==> src/rtl/uart_transmitter_if.sv <==
// CPU-side register bus for the UART transmitter: store strobe, word select,
// write data and the registered status read-back.
interface uart_transmitter_if;
  logic [1:0]  data_addr;
  logic [31:0] data_in;
  logic        write_enable;
  logic [31:0] data_out;

  modport master (
    output data_addr,
    output data_in,
    output write_enable,
    input  data_out
  );

  modport slave (
    input  data_addr,
    input  data_in,
    input  write_enable,
    output data_out
  );
endinterface

==> src/rtl/uart_transmitter.sv <==
// 8N1 UART transmitter fed by a small byte FIFO, with a memory-mapped
// DATA/STATUS word and a CONTROL word for clearing the sticky overflow flag.
module uart_transmitter #(
  parameter int unsigned CLKS_PER_BIT = 434,
  parameter int unsigned FIFO_DEPTH   = 8
) (
  input  logic               clk,
  input  logic               rst,
  uart_transmitter_if.slave  bus,
  output logic               uart_tx
);

  localparam int unsigned PTR_W = (FIFO_DEPTH > 1) ? $clog2(FIFO_DEPTH) : 1;
  localparam int unsigned CNT_W = 16;
  localparam int unsigned OCC_W = PTR_W + 1;

  typedef enum logic [1:0] {IDLE, START, DATA, STOP} state_t;

  state_t             state;
  logic [7:0]         mem [FIFO_DEPTH];
  logic [PTR_W-1:0]   wr_ptr;
  logic [PTR_W-1:0]   rd_ptr;
  logic [OCC_W-1:0]   count;
  logic               overflow;
  logic [7:0]         shift;
  logic [CNT_W-1:0]   baud_cnt;
  logic [2:0]         bit_idx;

  logic fifo_empty;
  logic fifo_full;
  logic bit_done;
  logic wr_data;
  logic wr_ctrl;
  logic push;
  logic pop;
  logic unused_data;

  assign fifo_empty  = (count == '0);
  assign fifo_full   = (count == OCC_W'(FIFO_DEPTH));
  assign bit_done    = (baud_cnt == CNT_W'(CLKS_PER_BIT - 1));
  assign wr_data     = bus.write_enable && (bus.data_addr == 2'd0);
  assign wr_ctrl     = bus.write_enable && (bus.data_addr == 2'd1);
  // Full is judged before the edge, so a pop on the same edge never frees room.
  assign push        = wr_data && !fifo_full;
  assign pop         = !fifo_empty && ((state == IDLE) || ((state == STOP) && bit_done));
  assign unused_data = ^bus.data_in[31:8];

  always_ff @(posedge clk) begin
    if (push) mem[wr_ptr] <= bus.data_in[7:0];
  end

  // FIFO pointers, occupancy and sticky overflow
  always_ff @(posedge clk or posedge rst) begin
    if (rst) begin
      wr_ptr   <= '0;
      rd_ptr   <= '0;
      count    <= '0;
      overflow <= 1'b0;
    end else begin
      if (push) wr_ptr <= wr_ptr + 1'b1;
      if (pop)  rd_ptr <= rd_ptr + 1'b1;
      count <= count + OCC_W'(push) - OCC_W'(pop);
      if (wr_data && fifo_full)
        overflow <= 1'b1;
      else if (wr_ctrl && bus.data_in[0])
        overflow <= 1'b0;
    end
  end

  // Frame sequencer; uart_tx is registered so the line never glitches
  always_ff @(posedge clk or posedge rst) begin
    if (rst) begin
      state    <= IDLE;
      shift    <= '0;
      baud_cnt <= '0;
      bit_idx  <= '0;
      uart_tx  <= 1'b1;
    end else begin
      case (state)
        IDLE: begin
          uart_tx  <= 1'b1;
          baud_cnt <= '0;
          if (pop) begin
            state   <= START;
            shift   <= mem[rd_ptr];
            uart_tx <= 1'b0;
          end
        end
        START: begin
          if (bit_done) begin
            state    <= DATA;
            baud_cnt <= '0;
            bit_idx  <= '0;
            uart_tx  <= shift[0];
          end else begin
            baud_cnt <= baud_cnt + 1'b1;
          end
        end
        DATA: begin
          if (bit_done) begin
            baud_cnt <= '0;
            if (bit_idx == 3'd7) begin
              state   <= STOP;
              uart_tx <= 1'b1;
            end else begin
              bit_idx <= bit_idx + 1'b1;
              shift   <= shift >> 1;
              uart_tx <= shift[1];
            end
          end else begin
            baud_cnt <= baud_cnt + 1'b1;
          end
        end
        STOP: begin
          if (bit_done) begin
            baud_cnt <= '0;
            if (pop) begin
              state   <= START;
              shift   <= mem[rd_ptr];
              uart_tx <= 1'b0;
            end else begin
              state   <= IDLE;
              uart_tx <= 1'b1;
            end
          end else begin
            baud_cnt <= baud_cnt + 1'b1;
          end
        end
        default: begin
          state   <= IDLE;
          uart_tx <= 1'b1;
        end
      endcase
    end
  end

  // Status word sampled every cycle from the post-edge state
  always_ff @(posedge clk or posedge rst) begin
    if (rst) begin
      bus.data_out <= 32'h0000_0002;
    end else begin
      bus.data_out <= {16'h0000, 8'(count), 4'h0, overflow, fifo_full,
                       fifo_empty, (state != IDLE)};
    end
  end

endmodule

==> src/flat_wrapper.sv <==
// flat-port wrapper written by rule: the top's interface ports become plain ports
module uart_transmitter_flat 
#(
  parameter int unsigned CLKS_PER_BIT = 434,
  parameter int unsigned FIFO_DEPTH   = 8
)
  (clk, rst, uart_tx, bus_data_addr, bus_data_in, bus_write_enable, bus_data_out);
  uart_transmitter_if bus_i ();
  input  logic clk;
  input  logic rst;
  output logic uart_tx;
  input wire logic [$bits(bus_i.data_addr)-1:0] bus_data_addr;
  input wire logic [$bits(bus_i.data_in)-1:0] bus_data_in;
  input wire logic [$bits(bus_i.write_enable)-1:0] bus_write_enable;
  output wire logic [$bits(bus_i.data_out)-1:0] bus_data_out;
  assign bus_i.data_addr = bus_data_addr;
  assign bus_i.data_in = bus_data_in;
  assign bus_i.write_enable = bus_write_enable;
  assign bus_data_out = bus_i.data_out;
  uart_transmitter #(.CLKS_PER_BIT(CLKS_PER_BIT), .FIFO_DEPTH(FIFO_DEPTH)) u_core (.clk(clk), .rst(rst), .bus(bus_i), .uart_tx(uart_tx));
endmodule
==> config.mk <==
export PLATFORM = ihp-sg13g2
export DESIGN_NAME = uart_transmitter_flat
export DESIGN_NICKNAME = d
export VERILOG_FILES = /design/src/rtl/uart_transmitter_if.sv /design/src/rtl/uart_transmitter.sv /design/src/flat_wrapper.sv
export SDC_FILE = /design/constraint.sdc
export NUM_CORES = 1
export LEC_CHECK = 0
export BUFFER_PORTS_ARGS = -buffer_cell sg13g2_buf_2
export CORE_MARGIN = 24
export CORE_UTILIZATION = 52
export DETAILED_ROUTE_END_ITERATION = 8
export PLACE_DENSITY = 0.77
export RECOVER_POWER = 25
export SLEW_MARGIN = 40
export SYNTH_ARGS = -nofsm -noshare
export SYNTH_HDL_FRONTEND = slang
export SYNTH_SLANG_ARGS = --single-unit
==> constraint.sdc <==
create_clock -name clk -period 1.35 [get_ports clk]
set_input_delay 0.0675 -clock clk [delete_from_list [all_inputs] [get_ports clk]]
set_output_delay 0.0675 -clock clk [all_outputs]
set_load 0.02 [all_outputs]
==> summary.md, run 1 <==
| Metric | Value |
|---|---|
| Final core utilization | 66.5% |
| XOR/XNOR Fraction of Synth Area | 3.45% |
| Die Area | approximately 35,000 sq um |
| IO Count | 70 |
| Worst min-delay path category | input pin to async pin |
| Largest stage delay on the critical path | 200 ps |
| Final worst-path cycle share | between 90% and 100% |
| Post-Synthesis Mean Instance Area | about 21 sq um |
| Min Tclk post-route | ~1300 ps |
| Final Hold Fails | 0 |
| CTS Buffer Depth | 3 |
| Post-synth cell types | 36 |
| Starting Density | 53.3% |
| Core box area | ~19,000 sq um |
| Fin. max-slew vios | 0 |
| Ys Warns | 1 |
| # Taps | 0 |
| Die Wd | around 190 microns |
| Violation count after the first detailed-route iteration | approximately 220 |
| CTS H-tree lvls | 5 |
| Setup WS post-layout | approximately 70 ps |
| Reg2reg setup slack | ~70 ps |
| Final wirelength | 17.3 mm |
| GRT Total Usage | 6.59% |
| Share of cells above drive strength 1 | 15.8% |
| Max-slew headroom | 89.8% |
| Critical path capture point type | flop |
| Yosys top cell by area | dfrbpq_1 |
| Post-synthesis simple-gate area fraction | 11.7% |
| Crit path to | u_core.baud_cnt[14] |
| Worst Path Arrival | 1510 ps |
| Register clock-pin slew on the reported worst setup and hold paths | 30 ps |
| Synth Register Bits | 113 |
| Compound-Gate Fraction of Synth Area | about 3.6% |
| Mapped cell area | 10,100 sq um |
| PortBufs | 21 |
| Multiplexer share of the synthesized area | 19.2% |
| Busiest grt layer | Metal2 |
| Post-route DRC | 0 |
| Clk sinks | 113 |
| CTS tree | done |
| Place WS | 21.8 ps |
| Pleak | 0.504 uW |
| # rows | 36 |
| Most instantiated cells after synthesis | dfrbpq_1, mux2_1, buf_1, nor2_1 |
| Worst r2r src | u_core.baud_cnt[3] |
| Number of antenna-violating nets in the routed design | 0 |
| Detailed placer's ending HPWL | 11.7 mm |
| Peak supply drop | roughly 0.0075 V |
| Cells after synthesis | 472 |
| Setup Viol. Count Final | 0 |
| Dominant synthesized flop cell | dfrbpq_1 |
| First-pass GRT wire length | between 20 and 30 mm |
| Largest net degree at the start of global routing | 17 |
| GR Util Metal3 | 9.59% |
| Post-synth top area share | 54.9% |
| Most common cell on crit path | nand4_1 |
| R2r endpoint | u_core.baud_cnt[14] |
| Crit path max fanout | 3 |
| Worst endpoint required time | 1580 ps |
| Crit path cell chain | buf_2, and4_1, nand4_1, nor2_2, nand4_1, xor2_1, nor2_1 |
| Post-layout nets | 676 |
| Top cells by area, synth | dfrbpq_1, mux2_1, mux4_1, buf_1, nor2_1 |
| Failing checks | fanout limit |
| Skew-Pair Late Insertion Delay | roughly 360 ps |
| CTS Buf Count | 49 |
| Pwr Density | slightly below 1000 nW/um^2 |
| Via density | 5.83 |
| DR pass1 iterations | 4 |
| Actual slew at the worst max-slew pin | 255 ps |
| R2R depth | 7 |
| Wirelength per Cell | 26.6 microns |
| Largest family of logic cells by synthesized area | multiplexers |
| Vias in the first global route | 3,983 |
| Critical Path Slowest Stage Cell | dfrbpq_1 |
| Metal4 usage | 0% |
| Diodes inserted | 0 |
| Vias after detailed routing | around 3,800 |
| Clock Skew | 8.83 ps |
| Fmax | between 700 and 800 MHz |
| Max-fanout violation count | 1 |
| Register area share after synthesis | 54.9% |
| Status | complete, but fails checks |
| Routability cong. | 0.521 |
| Grt Metal2 use | 17.7% |
| CTS Root Cell | buf_8 |
| Critical Path Start Type | flop |
| CP Launch Point | u_core.baud_cnt[3] |
| Grt ovf | 0 |
| # Max-Cap Violations | 0 |
| Initial antenna violation count | 0 |
| CP Class | flop to flop |
| Most common cell in the synthesized netlist | dfrbpq_1 |
| Area growth from synthesis to layout | 24.8% |
| Chip Height | 187 microns |
==> cell usage in the layout, fill, tap and decap left out, types with 2 or more instances in the layout <==
| master | netlist | routed |
|---|---|---|
| dfrbpq_2 | 0 | 2 |
| nand3_1 | 9 | 9 |
| buf_4 | 11 | 5 |
| tiehi | 1 | 64 |
| dlygate4sd3_1 | 0 | 9 |
| nor2b_1 | 8 | 8 |
| dfrbpq_1 | 113 | 111 |
| nand2_1 | 23 | 23 |
| nand4_1 | 9 | 9 |
| nor2_1 | 39 | 38 |
| a21oi_1 | 23 | 23 |
| a21o_1 | 3 | 3 |
| nand3b_1 | 2 | 2 |
| and2_1 | 8 | 8 |
| inv_1 | 13 | 28 |
| and3_1 | 3 | 2 |
| mux4_1 | 16 | 16 |
| nor3_2 | 2 | 3 |
| nor4_1 | 9 | 7 |
| and4_2 | 2 | 2 |
| buf_16 | 0 | 16 |
| xnor2_1 | 11 | 11 |
| a221oi_1 | 4 | 4 |
| buf_2 | 6 | 32 |
| o21ai_1 | 5 | 5 |
| nand2b_1 | 4 | 4 |
| nor4_2 | 0 | 2 |
| mux2_1 | 73 | 73 |
| nor3_1 | 4 | 3 |
| tielo | 1 | 24 |
| and4_1 | 4 | 4 |
| buf_8 | 5 | 35 |
| buf_1 | 42 | 46 |
| xor2_1 | 13 | 13 |
==> how the worst min path moves through the flow <==
stage,startpoint,endpoint,slack (ps)
floorplan,bus_data_addr[0],u_core.overflow,150
global placement,u_core.overflow,u_core.bus.data_out[3],210
detailed placement,u_core.overflow,u_core.bus.data_out[3],210
CTS,rst,u_core.bus.data_out[1],40
global route,rst,u_core.uart_tx,9
finish,rst,u_core.uart_tx,20
==> critical path: cells and delay by family, from the launching register on <==
family                    cells  cell delay, ps
and+or+nand+nor               5             720
DFF                           1             200
xor gates and xnor gates      1             120
buffers and inverters         1             100
==> sequential cells by signal, summed over array words and instances, names as in the netlist <==
register,flops
u_core.baud_cnt,16
u_core.bit_idx,3
u_core.bus.data_out,8
u_core.count,4
u_core.mem,64
u_core.overflow,1
u_core.rd_ptr,3
u_core.shift,8
u_core.state,2
u_core.uart_tx,1
u_core.wr_ptr,3
==> stage by stage <==
stage / setup TNS [ps] / total power (uW) / area [sq um] / std cells / hold slack, ps
finish: 0 / 12500 / 12600 / 652 / 20.1
global route: -37.5 / 12900 / 12600 / 652 / 8.53
CTS: 0 / 12500 / 12500 / 644 / 38.3
detailed placement: 0 / 7520 / 10800 / 571 / 213
global placement: 0 / 7430 / 10800 / 571 / 211
floorplan: 0 / 7210 / 10700 / 558 / 149
==> cell type report <==
type,count,area [sq um]
clock buffer,49,1500
clock inverter,15,81.6
fill,813,6350
inverter,14,78.0
multi-input combinational,279,3860
sequential,113,5540
tie,88,639
timing repair buffer,94,891
==> power breakdown <==
part / total [uW] / switching [uW] / internal, uW
Clock: 4920 / 1380 / 3540
Combinational: 1340 / 521 / 818
Sequential: 6210 / 363 / 5850
Total: 12500 / 2270 / 10200
==> timing repair <==
| item | CTS | global route |
|---|---|---|
| hold buffers | 9 | 0 |
| pin swaps | 1 | 5 |
| gates resized for setup | 1 | 9 |
| setup buffers | 0 | 8 |
| setup endpoints to repair | 3 | 35 |
| cloned | 0 | 0 |
| hold endpoints to repair | 58 | 0 |
==> cells by family (layout without fill, tap and decap cells) <==
kind of cell | after synthesis | after routing
compound gates | 36 | 36
simple gates | 130 | 130
flops | 113 | 113
other cells | 2 | 88
xor+xnor | 24 | 24
buf+inv | 78 | 172
mux | 89 | 89
==> layer usage <==
| layer | share of wire [%] | wire length [microns] |
|---|---|---|
| Metal2 | 57 | 9930 |
| Metal3 | 40 | 6990 |
| Metal4 | 2.3 | 401 |
| Metal5 | 0.017 | 3 |
Power figures use the tool's default switching activity.
==> run 2: changes to the inputs <==
CORE_UTILIZATION = 57   (was 52)
PLACE_DENSITY = 0.81   (was 0.77)
clock period = 1.25 ns   (was 1.35 ns; I/O delays follow)
==> run 2 against run 1 <==
Compared with the run above: the run still ends with fanout limit unresolved; setup slack got worse by 49 ps; cell count increased by 4.3%; register-to-register slack got worse by 50 ps; non-clock buffer count increased by 28; sequential power increased by 8.4%; clock power decreased by 37%; critical endpoint is now u_core.shift[6]; sequential share of layout area increased by 1.1 points; count of clock-buffer cells in the layout unchanged; via count increased by 5.4%.
==> summary.md, run 2 (synthesis gave the netlist of run 1 again) <==
| Metric | Value |
|---|---|
| Fin Setup TNS | 0 ps |
| CTS tree | done |
| Die Area | between 30,000 and 40,000 sq um |
| Pleak | 0.389 uW |
| Grt ovf | 0 |
| Area growth from synthesis to layout | 22.1% |
| Max-fanout violation count | 1 |
| PortBufs | 21 |
| Largest net degree at the start of global routing | 17 |
| Post-layout nets | 704 |
| Final worst-path cycle share | a little under 100% |
| Clock Power Share | 27.6% |
| IO Count | 70 |
| Vias in the first global route | 4,062 |
| Fin. max-slew vios | 0 |
| Internal power | 9120 uW |
| Vias after detailed routing | between 4,000 and 5,000 |
| Core box area | 17,100 sq um |
| Register clock-pin slew on the reported worst setup and hold paths | 40 ps |
| Critical Path Slowest Stage Cell | dfrbpq_2 |
| Worst endpoint required time | 1550 ps |
| Chip Height | 181 microns |
| Pwr Density | 913 nW/um^2 |
| CTS Buffer Depth | 3 |
| First-pass GRT wire length | between 20 and 30 mm |
| Actual slew at the worst max-slew pin | approximately 230 ps |
| Comb pwr share | 12.7% |
| Most frequent cells in the layout | dfrbpq_1, mux2_1, buf_1 |
| Number of antenna-violating nets in the routed design | 0 |
| Diodes inserted | 0 |
| Critical path capture point type | flop |
| # Taps | 0 |
| Design area | 12,300 sq um |
| Clk sinks | around 110 |
| Sw Ratio | a little under a fifth |
| Violation count after the first detailed-route iteration | 265 |
| Most flops, register | u_core.mem |
| Crit path max fanout | 7 |
| # Max-Cap Violations | 0 |
| RSZ-0062 raised after global routing | true |
| Fmax | 815 MHz |
| Final cell count without fillers | 680 |
| DR pass1 iterations | 4 |
| Family with the most delay on the worst path | simple AND/OR/NAND/NOR gates |
| Buf+Inv Stages, Crit Path | 4 |
| Switching power | 2130 uW |
| # rows | 34 |
| Max-slew headroom | 90.7% |
| Detailed placer's ending HPWL | about 12 mm |
| Overall power | roughly 11,000 uW |
| Die Wd | 181 microns |
| Largest stage delay on the critical path | 200 ps |
| Crit. path cell count | 9 |
| Regs by FF count | u_core.mem (64), u_core.baud_cnt (16) |
| Share of cells above drive strength 1 | 20.3% |
| Initial antenna violation count | 0 |
| Peak supply drop | 0.00890 V |
| Setup Viol. Count Final | 0 |
| Dpl cells | 587 |
| GRT Total Usage | 7.44% |
| Post-route DRC | 0 |
| CTS Buf Count | 49 |
| Worst min-delay path category | input pin to async pin |
| Skew-Pair Late Insertion Delay | 430 ps |
| Starting Density | 59.1% |
| Wirelength per Cell | 26.8 microns |
| Critical Path Start Type | flop |
| Via density | 5.89 |
| CTS H-tree lvls | 5 |
| Failing checks | fanout limit |
| Reg2reg setup slack | 20 ps |
| Fillers | 700 |
| Commonest non-fill, non-tap cell in the layout | dfrbpq_1 |
| CP Class | flop to flop |
| Min Tclk post-route | 1230 ps |
| Crit path cell chain | buf_1, inv_1, nor4_2, nand4_1, buf_2, nor3_2, nor2_2, buf_8, mux2_1 |
| Routability cong. | 0.503 |
| Seq pwr share | 59.8% |
| R2R depth | 9 |
| Final Hold Fails | 0 |
| Max reg flops | 64 |
| Status | complete, but fails checks |
| Worst Path Arrival | about 1500 ps |
| DP Area | 10,900 sq um |
| Final wirelength | around 18 mm |
| Clock Skew | 14.9 ps |
| CTS Root Cell | buf_4 |
run 2: changes by cell type in the layout (fill, tap and decap cells not counted), sizes merged:
cell / before / now
buf: 134 / 161
dlygate4sd3: 9 / 10
run 2: timing repair:
action | CTS | global route
setup endpoints to repair | 63 | 74
endpoints found under the hold margin | 59 | 8
hold buffers | 10 | 1
pin swaps | 1 | 19
setup buffers | 1 | 18
gates resized for setup | 7 | 38
run 2: power groups by stage:
stage | Combinational, uW | Clock, uW | Sequential [uW]
after floorplan | 1180 | 0 | 6600
after global placement | 1320 | 0 | 6700
after detailed placement | 1370 | 0 | 6750
after CTS | 1410 | 3100 | 6700
after global routing | 1560 | 3330 | 6810
final | 1420 | 3110 | 6730
run 2: layout make-up:
type	count	area [sq um]	area share, %
Sequential cell	113	5560	45.1
Multi-Input combinational cell	279	3960	32.2
Timing Repair Buffer	122	1150	9.31
Clock buffer	49	856	6.95
Tie cell	88	639	5.18
Clock inverter	15	81.6	0.663
Inverter	14	78.0	0.633
run 2: final timing paths:
kind,from,end
min in group clk,bus_write_enable,u_core.overflow
max,u_core.baud_cnt[0],u_core.shift[6]
min,rst,u_core.baud_cnt[0]
max in group asynchronous,rst,u_core.shift[3]
min reg2reg,u_core.overflow,u_core.bus.data_out[3]
max reg2reg,u_core.baud_cnt[0],u_core.shift[6]
run 2: stage by stage:
step                      hold WS [ps]  util (%)  setup WS (ps)
after floorplan                    144         -          -9.07
after global placement             210      63.6          -24.6
after detailed placement           215      63.6          -68.0
after CTS                         1.33      70.3          -2.77
after global routing              16.8      72.1          -60.3
final                             29.7      72.1           23.4
run 2: worst reg2reg max path: stages, from the launching register on:
cell and delay, ps:
dfrbpq_2 200, buf_1 80, inv_1 40, nor4_2 140, nand4_1 110, buf_2 120, nor3_2 120, nor2_2 80
buf_8 90, mux2_1 130
run 2: metal layers:
layer | wire (microns) | vias to the layer above | track usage (%)
Metal5 | 6 | - | 0
Metal2 | 10500 | 1828 | 20.4
Metal3 | 6940 | 137 | 10.2
Metal4 | 791 | 3 | 0.378
Metal1 | - | 2038 | -
==> run 3: changes to the inputs <==
==> constraint.sdc (replaced) <==
create_clock -name clk -period 1.25 [get_ports clk]
set_input_delay 0.125 -clock clk [delete_from_list [all_inputs] [get_ports clk]]
set_output_delay 0.125 -clock clk [all_outputs]
set_load 0.02 [all_outputs]
==> run 3 against run 2 <==
Compared with the run above: the run still ends with fanout limit unresolved; sequential power barely moved; die area did not move; cell count fell by 0.74%; design area barely moved.
==> summary.md, run 3 (synthesis gave the netlist of run 1 again) <==
| Metric | Value |
|---|---|
| Pwr Density | slightly above 900 nW/um^2 |
| Starting Density | 59.1% |
| DP Area | 10,900 sq um |
| Setup Viol. Count Final | 0 |
| Fmax | 807 MHz |
| CTS Buf Count | 49 |
| Area growth from synthesis to layout | 22.0% |
| Final worst-path cycle share | 99.1% |
| Routability cong. | 0.503 |
| Reg2reg setup slack | 10 ps |
| CTS tree | done |
| Final wirelength | 17.8 mm |
| Routed Metal3 length | between 6 and 7 mm |
| Pleak | 0.394 uW |
| Die Area | 32,800 sq um |
| Vias in the first global route | 4,093 |
| CTS Root Cell | buf_4 |
| # Taps | 0 |
| Max-fanout violation count | 1 |
| Clk sinks | 113 |
| Diodes inserted | 0 |
| Chip Height | 181 microns |
| WL Metal4 | 865 microns |
| Core box area | between 15,000 and 20,000 sq um |
| Grt ovf | 0 |
| R2r endpoint | u_core.count[2] |
| CTS Buffer Depth | 3 |
| Worst min-delay path category | input pin to flop |
| Final Hold Fails | 0 |
| Register clock-pin slew on the reported worst setup and hold paths | 40 ps |
| Max-slew headroom | 90.2% |
| Wirelength per Cell | 26.4 microns |
| Violation count after the first detailed-route iteration | between 200 and 300 |
| WHS Path Cells | 5 |
| R2R depth | 7 |
| Via density | approximately 5.9 |
| RSZ-0062 raised after global routing | true |
| First-pass GRT wire length | 27.8 mm |
| Post-layout nets | 699 |
| Min Tclk post-route | around 1200 ps |
| Max reg flops | 64 |
| Most frequent cells in the layout | dfrbpq_1, mux2_1, tiehi |
| Skew-Pair Late Insertion Delay | 420 ps |
| Die Wd | 181 microns |
| # Max-Cap Violations | 0 |
| Commonest non-fill, non-tap cell in the layout | dfrbpq_1 |
| Clock Skew | 10.1 ps |
| Failing checks | fanout limit |
| Largest net degree at the start of global routing | 17 |
| Share of cells above drive strength 1 | 20.6% |
| CP Launch Point | u_core.baud_cnt[8] |
| Design area | 12,300 sq um |
| PortBufs | 21 |
| IO Count | 70 |
| Hold_sp | bus_data_addr[1] |
| Vias after detailed routing | 3,972 |
| DR pass1 iterations | 4 |
| Worst Path Arrival | approximately 1500 ps |
| Peak supply drop | 0.0113 V |
| Critical path capture point type | flop |
| Wl on Metal2 | about 10 mm |
| Number of antenna-violating nets in the routed design | 0 |
| Worst endpoint required time | between 1500 and 2000 ps |
| CP Class | flop to flop |
| Worst r2r src | u_core.baud_cnt[8] |
| Actual slew at the worst max-slew pin | 246 ps |
| GRT Total Usage | 7.30% |
| Status | complete, but fails checks |
| Initial antenna violation count | 0 |
| CTS H-tree lvls | 5 |
| Most flops, register | u_core.mem |
| Detailed placer's ending HPWL | about 12 mm |
| Hold EP | u_core.overflow |
| Worst Hold Slack | 65.1 ps |
| Fin. max-slew vios | 0 |
| Regs by FF count | u_core.mem (64), u_core.baud_cnt (16) |
| Post-route DRC | 0 |
| Fin Setup TNS | 0 ps |
| Crit path max fanout | 4 |
| Critical Path Start Type | flop |
| # rows | 34 |
[run 3: cell types whose count changed in the layout (fill, tap and decap cells not counted), sizes merged]
| cell | delta |
|---|---|
| buf | -5 |
[run 3: repair_timing]
action,in CTS,in global routing
endpoints found under the setup margin,56,68
hold endpoints to repair,59,0
hold buffers,10,0
pin swaps,2,21
setup buffers,1,12
gates resized for setup,9,33
[run 3: how the worst max path moves through the flow]
stage | to | slack [ps] | depth (start not counted)
after global placement | u_core.mem[7][4] | -10 | 8
after floorplan | u_core.count[2] | -9 | 8
final | u_core.count[2] | 10 | 7
after global routing | u_core.mem[1][0] | -70 | 7
after CTS | u_core.baud_cnt[14] | 2 | 6
after detailed placement | u_core.mem[7][4] | -100 | 8
[run 3: worst max-delay path, cell delays in order (launching register included)]
cell and delay, ps:
dfrbpq_2 190, and3_2 170, nand4_1 140, buf_2 130
nor3_2 90, o21ai_1 120, a221oi_1 180, a21o_1 100
[run 3: cell type report]
cell class / count / area, sq um
Clock buffer: 49 / 856
Timing Repair Buffer: 117 / 1150
Sequential cell: 113 / 5560
Tie cell: 88 / 639
Multi-Input combinational cell: 279 / 3950
Fill cell: 686 / 4770
Clock inverter: 15 / 81.6
Inverter: 14 / 78.0
[run 3: power by group]
| part | total (uW) | internal (uW) | switching (uW) |
|---|---|---|---|
| clock network | 3060 | 1930 | 1120 |
| registers | 6730 | 6310 | 417 |
| logic | 1420 | 891 | 530 |
[run 3: through the flow]
stage / setup slack (ps) / total power, uW / cells / utilization [%]
after floorplan: -9.07 / 7780 / 558 / -
after global placement: -10.3 / 8020 / 588 / 64.0
after detailed placement: -95.3 / 8110 / 588 / 64.0
after CTS: 2.21 / 11200 / 663 / 70.8
after global routing: -74.6 / 11700 / 675 / 72.1
final: 11.4 / 11200 / 675 / 72.1
[run 3: layer usage]
layer | GRT usage (%) | share of wire (%) | vias to the layer above
Metal5 | 0 | 0 | -
Metal4 | 0.270 | 4.9 | 0
Metal3 | 10.1 | 38 | 153
Metal2 | 20.1 | 58 | 1791
Metal1 | - | - | 2028
